==> src/rtl/instr_pkg.sv <==
// rtl/instr_pkg.sv - shared defaults, word type and slice ordering helper for the instruction assembler
package instr_pkg;
  localparam int DATA_W = 8;
  localparam int BEATS  = 2;
  localparam int DEPTH  = 2;
  localparam int WORD_W = DATA_W * BEATS;

  typedef logic [WORD_W-1:0] instr_word_t;

  // Maps a beat number to the slice it fills inside the assembled word.
  function automatic int slice_index(input logic [2:0] beat, input int beats, input int msb_first);
    return (msb_first != 0) ? (beats - 1 - int'(beat)) : int'(beat);
  endfunction
endpackage

==> src/rtl/instr_fifo.sv <==
// rtl/instr_fifo.sv - DEPTH-entry synchronous word queue with full/empty flags
module instr_fifo #(
  parameter int W     = 16,
  parameter int DEPTH = 2
) (
  input  logic         clk1,
  input  logic         rst,
  input  logic         flush,
  input  logic         push,
  input  logic [W-1:0] wdata,
  input  logic         pop,
  output logic [W-1:0] head,
  output logic         full,
  output logic         empty
);
  localparam int PW = (DEPTH > 1) ? $clog2(DEPTH) : 1;

  logic [W-1:0]  mem_q [DEPTH];
  logic [PW-1:0] wr_q, wr_d, rd_q, rd_d;
  logic [PW:0]   cnt_q, cnt_d;
  logic          do_push, do_pop;

  assign empty = (cnt_q == '0);
  assign full  = (cnt_q == (PW+1)'(DEPTH));
  // A pop on the same edge frees the slot, so a full queue still takes the push.
  assign do_pop  = pop && !empty;
  assign do_push = push && (!full || do_pop);
  assign head    = empty ? '0 : mem_q[rd_q];

  always_comb begin
    wr_d  = wr_q;
    rd_d  = rd_q;
    cnt_d = cnt_q;
    if (do_push) wr_d = wr_q + 1'b1;
    if (do_pop)  rd_d = rd_q + 1'b1;
    case ({do_push, do_pop})
      2'b10:   cnt_d = cnt_q + 1'b1;
      2'b01:   cnt_d = cnt_q - 1'b1;
      default: cnt_d = cnt_q;
    endcase
  end

  always_ff @(posedge clk1) begin
    if (rst || flush) begin
      wr_q  <= '0;
      rd_q  <= '0;
      cnt_q <= '0;
    end else begin
      wr_q  <= wr_d;
      rd_q  <= rd_d;
      cnt_q <= cnt_d;
      if (do_push) mem_q[wr_q] <= wdata;
    end
  end
endmodule

==> src/rtl/instr_assembler.sv <==
// rtl/instr_assembler.sv - packs BEATS bus beats into instruction words and queues them
module instr_assembler #(
  parameter int DATA_W    = instr_pkg::DATA_W,
  parameter int BEATS     = instr_pkg::BEATS,
  parameter int MSB_FIRST = 1,
  parameter int DEPTH     = instr_pkg::DEPTH
) (
  input  logic                    clk1,
  input  logic                    rst,
  input  logic                    ena,
  input  logic [DATA_W-1:0]       data,
  input  logic                    flush,
  input  logic                    instr_ready,
  output logic [DATA_W*BEATS-1:0] instr_out,
  output logic                    instr_valid,
  output logic                    busy,
  output logic [2:0]              beat_cnt,
  output logic                    overflow
);
  import instr_pkg::*;

  localparam int WW = DATA_W * BEATS;

  logic [2:0]    beat_cnt_q, beat_cnt_d;
  logic [WW-1:0] part_q, part_d;
  logic          overflow_q, overflow_d;
  logic          push;
  logic          fifo_full, fifo_empty;

  always_comb begin
    beat_cnt_d = beat_cnt_q;
    part_d     = part_q;
    overflow_d = overflow_q;
    push       = 1'b0;
    if (flush) begin
      beat_cnt_d = '0;
      overflow_d = 1'b0;
    end else if (ena) begin
      for (int i = 0; i < BEATS; i++) begin
        if (i == slice_index(beat_cnt_q, BEATS, MSB_FIRST)) part_d[i*DATA_W +: DATA_W] = data;
      end
      if (beat_cnt_q == 3'(BEATS-1)) begin
        push       = 1'b1;
        beat_cnt_d = '0;
        if (fifo_full && !instr_ready) overflow_d = 1'b1;
      end else begin
        beat_cnt_d = beat_cnt_q + 3'd1;
      end
    end else begin
      // Stale slices need no clearing: every slice is rewritten before the next push.
      beat_cnt_d = '0;
    end
  end

  always_ff @(posedge clk1) begin
    if (rst) begin
      beat_cnt_q <= '0;
      part_q     <= '0;
      overflow_q <= 1'b0;
    end else begin
      beat_cnt_q <= beat_cnt_d;
      part_q     <= part_d;
      overflow_q <= overflow_d;
    end
  end

  instr_fifo #(.W(WW), .DEPTH(DEPTH)) u_fifo (
    .clk1  (clk1),
    .rst   (rst),
    .flush (flush),
    .push  (push),
    .wdata (part_d),
    .pop   (instr_ready),
    .head  (instr_out),
    .full  (fifo_full),
    .empty (fifo_empty)
  );

  assign instr_valid = !fifo_empty;
  assign busy        = (beat_cnt_q != 3'd0);
  assign beat_cnt    = beat_cnt_q;
  assign overflow    = overflow_q;
endmodule

==> config.mk <==
export PLATFORM = ihp-sg13g2
export DESIGN_NAME = instr_assembler
export DESIGN_NICKNAME = d
export VERILOG_FILES = /design/src/rtl/instr_pkg.sv /design/src/rtl/instr_fifo.sv /design/src/rtl/instr_assembler.sv
export SDC_FILE = /design/constraint.sdc
export NUM_CORES = 1
export LEC_CHECK = 0
export ABC_AREA = 1
export ABC_CLOCK_PERIOD_IN_PS = 2500
export CAP_MARGIN = 20
export CORE_ASPECT_RATIO = 0.6
export CORE_UTILIZATION = 40
export DETAILED_ROUTE_END_ITERATION = 16
export DONT_BUFFER_PORTS = 1
export GPL_TIMING_DRIVEN = 0
export SETUP_SLACK_MARGIN = 0.4
export SLEW_MARGIN = 10
export SYNTH_ARGS = -nofsm -noshare
export SYNTH_HDL_FRONTEND = slang
export SYNTH_SLANG_ARGS = --single-unit
==> constraint.sdc <==
create_clock -name clk1 -period 2.5 [get_ports clk1]
set_input_delay 0.25 -clock clk1 [delete_from_list [all_inputs] [get_ports clk1]]
set_output_delay 0.25 -clock clk1 [all_outputs]
set_load 0.05 [all_outputs]
### Word-level counts from Yosys, hierarchy flattened

Memory sizes are Yosys's and may differ from the RTL's. A register that Yosys moved wholly into a read port is not among the register bits.
Cells that the tools add are included.

| word-level totals | value |
|---|---|
| bits in registers | 24 |
| RAM bits | 32 |
| input bits | 13 |
| output and inout bits | 22 |
| logic and storage cells | 48 |
| memories kept | 1 |

| cells by class | value |
|---|---|
| add/subtract/negate cells | 6 |
| equal/unequal tests | 5 |
| mux-type cells | 14 |
| bitwise gates (word level) | 1 |
| reduce and logical (&&, ||, !) cells | 15 |

Memory list:

| name | depth | width | read ports | clocked after memory_dff | wr ports | RTL line | source |
|---|---|---|---|---|---|---|---|
| u_fifo.mem_q | 2 | 16 | 1 | 1 | 1 | instr_fifo.sv:18 | `logic [W-1:0] mem_q [DEPTH];` |

Operator list:

| operator | number |
|---|---|
| 16-bit 2-to-1 mux | 3 |
| 32-bit zero test | 1 |
| 8-bit 2-to-1 mux | 2 |
| 1-bit 2-to-1 mux | 8 |
| 2-bit == test, second input constant | 2 |
| 2-bit by 4-bit == test with 1-bit output, first input constant | 1 |
| 2-bit one-hot mux with 2 select lines | 1 |
| 4-bit OR reduction | 1 |
| 1-bit by 3-bit subtractor with 4-bit output, first input constant | 1 |
| 3-bit by 1-bit adder with 3-bit output, second input constant | 1 |
| 3-bit by 1-bit == test with 1-bit output, second input constant | 1 |
| 1-bit logical AND | 3 |
| 1-bit zero test | 3 |
| 3-bit AND reduction | 1 |
| 3-bit nonzero test | 1 |
| 1-bit adder, second input constant | 2 |
| 2-bit by 1-bit adder with 2-bit output, second input constant | 1 |
| 2-bit by 1-bit == test with 1-bit output, second input constant | 1 |
| 2-bit zero test | 1 |
| 1-bit logical OR | 2 |
| 2-bit nonzero test | 1 |
| 2-bit OR reduction | 1 |
| 2-bit by 1-bit subtractor with 2-bit output, second input constant | 1 |
| 1-bit NOT | 1 |

### Depth between registers and ports, before layout

Gate-level depths: netlist of run 1.

| depth | value |
|---|---|
| depth in word-level cells | 8 |
| mapped depth | 9 |

### By module

A second synthesis of run 1 with hierarchy kept.

| second synthesis, totals | value |
|---|---|
| cell total of the unflattened synthesis | 363 |
| area, all modules | 5401.5 um^2 |

Modules (own cells, without submodules):

| module | times used | cells each | area an instance (um^2) | seq. area each (um^2) |
|---|---|---|---|---|
| instr_fifo | 1 | 210 | 3371.2 | 1812.6 |
| instr_assembler | 1 | 153 | 2030.3 | 979.8 |

### Least setup slack after synthesis of run 1

No wires, ideal clock.

| path | value |
|---|---|
| kind | register to output |
| from | register u_fifo.cnt_q[0] |
| to | output port instr_out[0] |
| arrival time | 1.126 ns |
| setup slack | 1.124 ns |
| stages on the path, launching flop included | 6 |
| path buffers | 1 |
| cell sequence | dfrbpq_1 > inv_1 > nand2_1 > buf_1 > o21ai_1 > a21oi_1 |

| between the ends | value |
|---|---|
| longest elaborated chain between the ends | 2 |

Ends and longest elaborated chain:

| what | RTL line | source |
|---|---|---|
| start, declared | instr_fifo.sv:20 | `logic [PW:0] cnt_q, cnt_d;` |
| start signal, assigned | instr_fifo.sv:51 | `cnt_q <= cnt_d;` |
| 2-bit zero test | instr_fifo.sv:23 | `assign empty = (cnt_q == '0);` |
| 16-bit 2-to-1 mux | instr_fifo.sv:28 | `assign head = empty ? '0 : mem_q[rd_q];` |
| end, declared | instr_assembler.sv:14 | `output logic [DATA_W*BEATS-1:0] instr_out,` |

No other way between the ends.

### Worst setup path after layout of run 1

| path | value |
|---|---|
| from | register u_fifo.cnt_q[0] |
| to | output port instr_out[3] |

The elaborated chain is that of the path after synthesis.

==> summary.md, run 1 <==
| Metric | Value |
|---|---|
| XOR/XNOR share of the synthesized area | `0%` |
| Final Setup Violations | `0` |
| Clock Power Share | `47.7%` |
| Cell area power density | `450 nW/µm²` |
| Buf+Inv Stages, Crit Path | `4` |
| Max-fanout violation count | `1` |
| Syn. warnings | `1` |
| DRC violations left | `0` |
| Buffers on Ports | `0` |
| Worst hold start | `flush` |
| Initial antenna violation count | `0` |
| Critical Path Stages | `7` |
| R2r endpoint | `u_fifo.mem_q[1][3]$_DFFE_PP_` |
| RSZ-0062 raised after global routing | `no` |
| Max cap viols | `0` |
| Chip Width | `176 µm` |
| Critical R2R Launch | `beat_cnt[0]$_SDFF_PP0_` |
| Final hold violations | `0` |
| Post-Route Utilization | `52.4%` |
| Failing checks | `fanout limit` |
| Crit share post-route | `76.6%` |
| TritonRoute pass-1 iters | `4` |
| Int Pwr | `0.00232 W` |
| Mapped cell area | `4780 µm²` |
| Critical path required time | `2.25 ns` |
| Net Sw Frac | `15.9%` |
| Post-DRT Antenna Nets | `0` |
| Routed Wire Length | `9970 µm` |
| Die area | `21,100 µm²` |
| # resized after CTS | `4` |
| Via density | `5.31` |
| Crit-path most repeated cell | `buf_1` |
| H-Tree Depth | `4` |
| Place WS | `roughly 0.57 ns` |
| Final GP Congestion | `0.467` |
| Clock sink total | `57` |
| CTS clock-pin slew for the worst setup and hold paths | `0.03 ns` |
| Area growth syn-to-layout | `28.3%` |
| Sequential fraction of design power | `48.4%` |
| Final #Nets | `417` |
| Hold path cells | `3` |
| P_leak | `~380 nW` |
| Worst Setup Slack, final | `just under 0.6 ns` |
| Root Driver | `buf_8` |
| Avg WL per Cell | `24.4 µm` |
| Simple-gate portion of the synthesized area | `15.5%` |
| Tot GR Track Use | `6.90%` |
| Dpl cells | `about 390` |
| Post-route non-filler standard cell count | `409` |
| Status | `complete, but fails checks` |
| Ant. Diodes | `0` |
| Worst Path Max Fanout | `8` |
| Sequential area share after synthesis | `58.5%` |
| Worst Setup End Kind | `primary output` |
| Die span in y | `120 µm` |
| Starting Density | `40.8%` |
| Detailed Place HPWL | `7600 µm` |
| Reg2reg setup slack | `a little over 0.7 ns` |
| Via count | `2,170` |
| Hold-fix buffers, CTS | `0` |
| Largest stage delay on the critical path | `roughly 0.23 ns` |
| TAP cells | `0` |
| Worst EP arrival | `1.67 ns` |
| Post-synthesis compound-gate area fraction | `17.1%` |
| First-pass GRT wire length | `15,200 µm` |
| GRT overflow | `0` |
| Share of cells above drive strength 1 | `under 10%` |
| Top-Level Pins | `35` |
| Largest family of logic cells by synthesized area | `compound AO/OA/AOI/OAI gates` |
| Synth Register Bits | `57` |
| Row Count | `22` |
| Maximum vdd drop | `3.57 mV` |
| Max Slew Vio Count | `0` |
| Multiplexer share of the synthesized area | `0%` |
| Comb power frac | `under 10%` |
| Vias in the first global route | `around 2,300` |
| Core ar. | `11,700 µm²` |
| Distinct cells, synth | `18` |
| First DRT Iteration DRCs | `114` |
| Crit Path Class | `flip-flop to primary output` |
| Clock Path Buffers | `2` |
| NetSw | `about 0.00044 W` |
| Largest net degree at the start of global routing | `17` |
| Mapped Avg Cell Area | `15.3 µm²` |
| Skew-Pair Late Insertion Delay | `0.29 ns` |
| Worst Reg2Reg Path Length in Cells | `9` |
| Critical path's slowest cell | `buf_2` |
| CP Launch Type | `flip-flop` |
| Critical path, cell by cell | `inv_1 > nand2_1 > buf_1 > buf_1 > buf_2 > o21ai_1 > a21oi_2` |
| Cell family with most CP delay | `buffers and inverters` |
| Hold Path Class | `input port to flip-flop` |
| Minimum clock period | `1.92 ns` |
| Max_slew headroom | `80.0%` |
| CTS tree | `done` |
| CTS Buf Count | `17` |
| Clock skew | `~0.0028 ns` |
| Hold Path End | `u_fifo.cnt_q[0]$_SDFFE_PP0P_` |
| Achievable Freq | `roughly 0.52 GHz` |
| Post-CTS Setup Inserts | `0` |
| Setup TNS | `0 ns` |
| Worst-Margin Slew | `0.501 ns` |
| Synthesized instance count | `313` |
[worst min-delay path, stage by stage]
cell and delay, ns:
nor2_1 0.06, nand2_1 0.05, nor2b_1 0.03
[cells in the mapped netlist (all sizes together)]
cell | n | area [µm²]
nor3 | 4 | 43.5
tiehi | 1 | 7.26
nor2b | 2 | 21.8
o21ai | 61 | 553
nand3 | 4 | 36.3
dfrbpq | 57 | 2790
nand4 | 1 | 10.9
buf | 15 | 131
nor2 | 32 | 232
inv | 53 | 290
nand2 | 54 | 396
a21oi | 29 | 263
[per-layer routing]
layer / part of all wire [%] / wire length, µm / GRT usage [%] / vias up
Metal1: - / - / - / 1163
Metal2: 46 / 4570 / 14.8 / 955
Metal3: 52 / 5140 / 12.9 / 50
Metal4: 2.4 / 243 / 0.111 / 2
Metal5: 0.090 / 9 / 0 / -
[power groups by stage]
stage | Clock, W | Sequential [W] | Combinational [W]
global route | 0.00138 | 0.00134 | 0.000121
floorplan | 0 | 0.00134 | 0.0000788
global placement | 0 | 0.00134 | 0.0000952
finish | 0.00132 | 0.00133 | 0.000106
detailed placement | 0 | 0.00135 | 0.000100
CTS | 0.00134 | 0.00134 | 0.000103
[per-stage QoR]
| step | area, µm² | power, W | hold slack [ns] |
|---|---|---|---|
| 6_report | 6130 | 0.00276 | 0.139 |
| 5_1_grt | 6130 | 0.00284 | 0.144 |
| 4_1_cts | 6110 | 0.00278 | 0.129 |
| 3_5_place_dp | 5300 | 0.00145 | 0.283 |
| 3_3_place_gp | 5180 | 0.00144 | 0.274 |
| 2_1_floorplan | 5180 | 0.00142 | 0.263 |
[layout make-up]
type,instances,area [µm²]
Multi-Input combinational cell,187,1590
Clock inverter,7,38.1
Timing Repair Buffer,16,118
Clock buffer,17,749
Inverter,53,290
Sequential cell,57,2790
Fill cell,684,5570
Tie cell,57,414
Buffer,15,131
[worst max-delay path by stage]
stage / start / to / slack, ns
after CTS: u_fifo.cnt_q[0]$_SDFFE_PP0P_ / instr_out[10] / 0.43
final: u_fifo.cnt_q[0]$_SDFFE_PP0P_ / instr_out[3] / 0.58
after global placement: u_fifo.cnt_q[0]$_SDFFE_PP0P_ / instr_out[8] / 0.79
after floorplan: u_fifo.cnt_q[0]$_SDFFE_PP0P_ / instr_out[0] / 1.12
after detailed placement: u_fifo.cnt_q[0]$_SDFFE_PP0P_ / instr_out[3] / 0.57
after global routing: u_fifo.cnt_q[0]$_SDFFE_PP0P_ / instr_out[3] / 0.41
[sequential cells by signal, indices dropped and copies added, names as in the netlist, named ones only]
name	cells
u_fifo.rd_q	1
beat_cnt	3
part_q	16
u_fifo.mem_q	32
overflow	1
u_fifo.cnt_q	2
u_fifo.wr_q	1
[cell families (layout without fill, tap and decap cells)]
group / after synthesis / after routing
simple gates: 97 / 97
compound gates: 90 / 90
buf+inv: 68 / 108
flops: 57 / 57
other cells: 1 / 57
[layout by cell type, fill, tap and decap left out]
master	synthesis	final
a21oi_2	0	7
inv_1	52	59
buf_1	6	21
nand2_1	53	53
nand2_2	1	1
tiehi	1	57
buf_8	0	1
a21oi_1	29	22
o21ai_1	61	61
inv_2	1	1
buf_2	8	9
nor3_2	1	1
buf_16	0	16
nand3_1	4	4
nor2_1	32	32
nand4_1	1	1
nor3_1	3	3
buf_4	1	1
nor2b_1	1	1
dfrbpq_1	57	57
nor2b_2	1	1
No activity file was read; power rests on OpenSTA's default activity.
==> inputs of run 2 (changes only) <==
--- a/config.mk
+++ b/config.mk
@@ -6,7 +6,7 @@
 export NUM_CORES = 1
 export LEC_CHECK = 0
 export ABC_AREA = 1
-export ABC_CLOCK_PERIOD_IN_PS = 2500
+export ABC_CLOCK_PERIOD_IN_PS = 1900
 export CAP_MARGIN = 20
 export CORE_ASPECT_RATIO = 0.6
 export CORE_UTILIZATION = 40
==> constraint.sdc (replaced) <==
create_clock -name clk1 -period 1.9 [get_ports clk1]
set_input_delay 0.19 -clock clk1 [delete_from_list [all_inputs] [get_ports clk1]]
set_output_delay 0.19 -clock clk1 [all_outputs]
set_load 0.05 [all_outputs]
==> run 2 against run 1 <==
The flow still finishes with violations (fanout limit). Die area did not move. Flip-flop and latch count is the same. Total power increased by 32%. Sequential share of layout area fell by 1.1 points. Cell count rose by 0.98%. Clock power rose by 31%. Sequential power increased by 32%. Critical path type unchanged. Largest cell class unchanged.
==> summary.md, run 2 (synthesis results as in run 1) <==
| Metric | Value |
|---|---|
| Via density | `5.29 (was 5.31)` |
| P_leak | `373 nW (was 380 nW)` |
| Place WS | `0.0314 ns (was 0.571 ns)` |
| Clock sink total | `57 (unchanged)` |
| Tot GR Track Use | `7.00% (was 6.90%)` |
| Root Driver | `buf_8 (unchanged)` |
| Worst EP arrival | `1.23 ns (was 1.67 ns)` |
| Max cap viols | `0 (unchanged)` |
| Clock Path Buffers | `2 (unchanged)` |
| Critical R2R Launch | `beat_cnt[0]$_SDFF_PP0_ (unchanged)` |
| Final GP Congestion | `0.467 (unchanged)` |
| TritonRoute pass-1 iters | `4 (unchanged)` |
| TAP cells | `0 (unchanged)` |
| Final Setup Violations | `0 (unchanged)` |
| Final #Nets | `421 (was 417)` |
| Worst Setup End Kind | `primary output (unchanged)` |
| RSZ-0062 raised after global routing | `yes (was no)` |
| Hold path cells | `3 (unchanged)` |
| CTS tree | `done (unchanged)` |
| Max-fanout violation count | `1 (unchanged)` |
| DRC violations left | `0 (unchanged)` |
| Hold Path Class | `input port to flip-flop (unchanged)` |
| Setup TNS | `0 ns (unchanged)` |
| Max reg flops | `32 (unchanged)` |
| GRT overflow | `0 (unchanged)` |
| Chip Width | `176 µm (unchanged)` |
| Worst hold start | `flush (unchanged)` |
| Biggest register | `u_fifo.mem_q (unchanged)` |
| Vias in the first global route | `2,295 (was 2,260)` |
| Post-DRT Antenna Nets | `0 (unchanged)` |
| Crit share post-route | `74.7%` |
| Crit Path Class | `flip-flop to primary output (unchanged)` |
| Final Cell Area | `6290 µm² (was 6130 µm²)` |
| Top-Level Pins | `35 (unchanged)` |
| Worst Path Max Fanout | `8 (unchanged)` |
| Share of cells above drive strength 1 | `15.5% (was 9.29%)` |
| Max Slew Vio Count | `0 (unchanged)` |
| Final hold violations | `0 (unchanged)` |
| CP Launch Type | `flip-flop (unchanged)` |
| Overall power | `0.00364 W (was 0.00276 W)` |
| CTS Buf Count | `17 (unchanged)` |
| Initial antenna violation count | `0 (unchanged)` |
| Die area | `21,100 µm² (unchanged)` |
| Post-Route Utilization | `53.8% (was 52.4%)` |
| Row Count | `22 (unchanged)` |
| Clock skew | `0.00405 ns (was 0.00279 ns)` |
| Failing checks | `fanout limit (unchanged)` |
| Max_slew headroom | `81.2% (was 80.0%)` |
| Maximum vdd drop | `4.27 mV (was 3.57 mV)` |
| Core ar. | `11,700 µm² (unchanged)` |
| CTS clock-pin slew for the worst setup and hold paths | `0.03 ns (about the same)` |
| First-pass GRT wire length | `15,500 µm (was 15,200 µm)` |
| Starting Density | `40.8% (unchanged)` |
| Die span in y | `120 µm (unchanged)` |
| Area growth syn-to-layout | `31.7% (was 28.3%)` |
| Routed Wire Length | `10,200 µm (was 9970 µm)` |
| Worst Setup Slack, final | `0.482 ns (was 0.585 ns)` |
| Status | `complete, but fails checks (unchanged)` |
| Placed inst area | `5300 µm² (unchanged)` |
| H-Tree Depth | `4 (unchanged)` |
| Commonest non-fill, non-tap cells in the layout | `o21ai_1 (61), inv_1 (57), tiehi (57) (was o21ai_1 (61), inv_1 (59), dfrbpq_1 (57), tiehi (57), nand2_1 (53))` |
| Hold Path End | `u_fifo.cnt_q[0]$_SDFFE_PP0P_ (unchanged)` |
| Skew-Pair Late Insertion Delay | `0.29 ns (about the same)` |
| Minimum clock period | `1.42 ns` |
| Avg WL per Cell | `24.7 µm (was 24.4 µm)` |
| Largest net degree at the start of global routing | `17 (unchanged)` |
| Ant. Diodes | `0 (unchanged)` |
| Achievable Freq | `0.705 GHz` |
| Worst Reg2Reg Path Length in Cells | `7 (was 9)` |
| Worst-Margin Slew | `0.471 ns (was 0.501 ns)` |
| Detailed Place HPWL | `7600 µm (unchanged)` |
| Cell area power density | `578 nW/µm² (was 450 nW/µm²)` |
| First DRT Iteration DRCs | `90 (was 114)` |
| Reg2reg setup slack | `0.53 ns (was 0.72 ns)` |
| Buffers on Ports | `0 (unchanged)` |
| Critical path required time | `1.71 ns (was 2.25 ns)` |
| Most common cell after layout, fill and taps aside | `o21ai_1 (unchanged)` |
| Via count | `2,183 (was 2,170)` |
| R2r endpoint | `u_fifo.mem_q[1][9]$_DFFE_PP_ (was u_fifo.mem_q[1][3]$_DFFE_PP_)` |
## run 2: worst max-delay path by stage
stage	endpoint	cells after the start	start
finish	instr_out[8]	5	flip-flop
global route	instr_out[8]	5	flip-flop
CTS	instr_out[8]	4	flip-flop
detailed placement	instr_out[3]	7	u_fifo.cnt_q[0]$_SDFFE_PP0P_
global placement	instr_out[8]	5	u_fifo.cnt_q[0]$_SDFFE_PP0P_
floorplan	instr_out[0]	5	u_fifo.cnt_q[0]$_SDFFE_PP0P_
## run 2: metal layers
| layer | track usage, % | part of all wire [%] | vias up | wire [µm] |
|---|---|---|---|---|
| Metal2 | 15.1 | 46 | 961 | 4700 |
| Metal5 | 0 | 0.26 | - | 27 |
| Metal4 | 0.111 | 2.9 | 2 | 296 |
| Metal3 | 13.0 | 51 | 51 | 5190 |
| Metal1 | - | - | 1169 | - |
## run 2: critical path, stage by stage (launching register included)
cell and delay, ns:
dfrbpq_1 0.16, inv_1 0.08, buf_1 0.14, buf_2 0.19, o21ai_1 0.13, a21oi_2 0.24
## run 2: timing repair
action / in CTS / in global routing
hold buffers: 0 / 0
gates resized for setup: 30 / 12
setup buffers: 1 / 3
pin swaps: 1 / 4
setup endpoints to repair: 61 / 46
## run 2: power by group
group          switching, W  internal, W
clock network      0.000465      0.00127
registers         0.0000168      0.00174
logic              0.000102    0.0000444
## run 2: metrics by stage
| step | hold WS [ns] | cells |
|---|---|---|
| after floorplan | 0.263 | 369 |
| after global placement | 0.274 | 369 |
| after detailed placement | 0.283 | 385 |
| after CTS | 0.0691 | 410 |
| after global routing | 0.0847 | 413 |
| final | 0.0837 | 413 |
## run 2: cell type report
cell class,instances,area [µm²]
fill,674,5400
sequential,57,2800
multi-input combinational,187,1630
clock buffer,17,749
tie,57,414
inverter,53,294
timing repair buffer,20,230
buffer,15,138
clock inverter,7,38.1
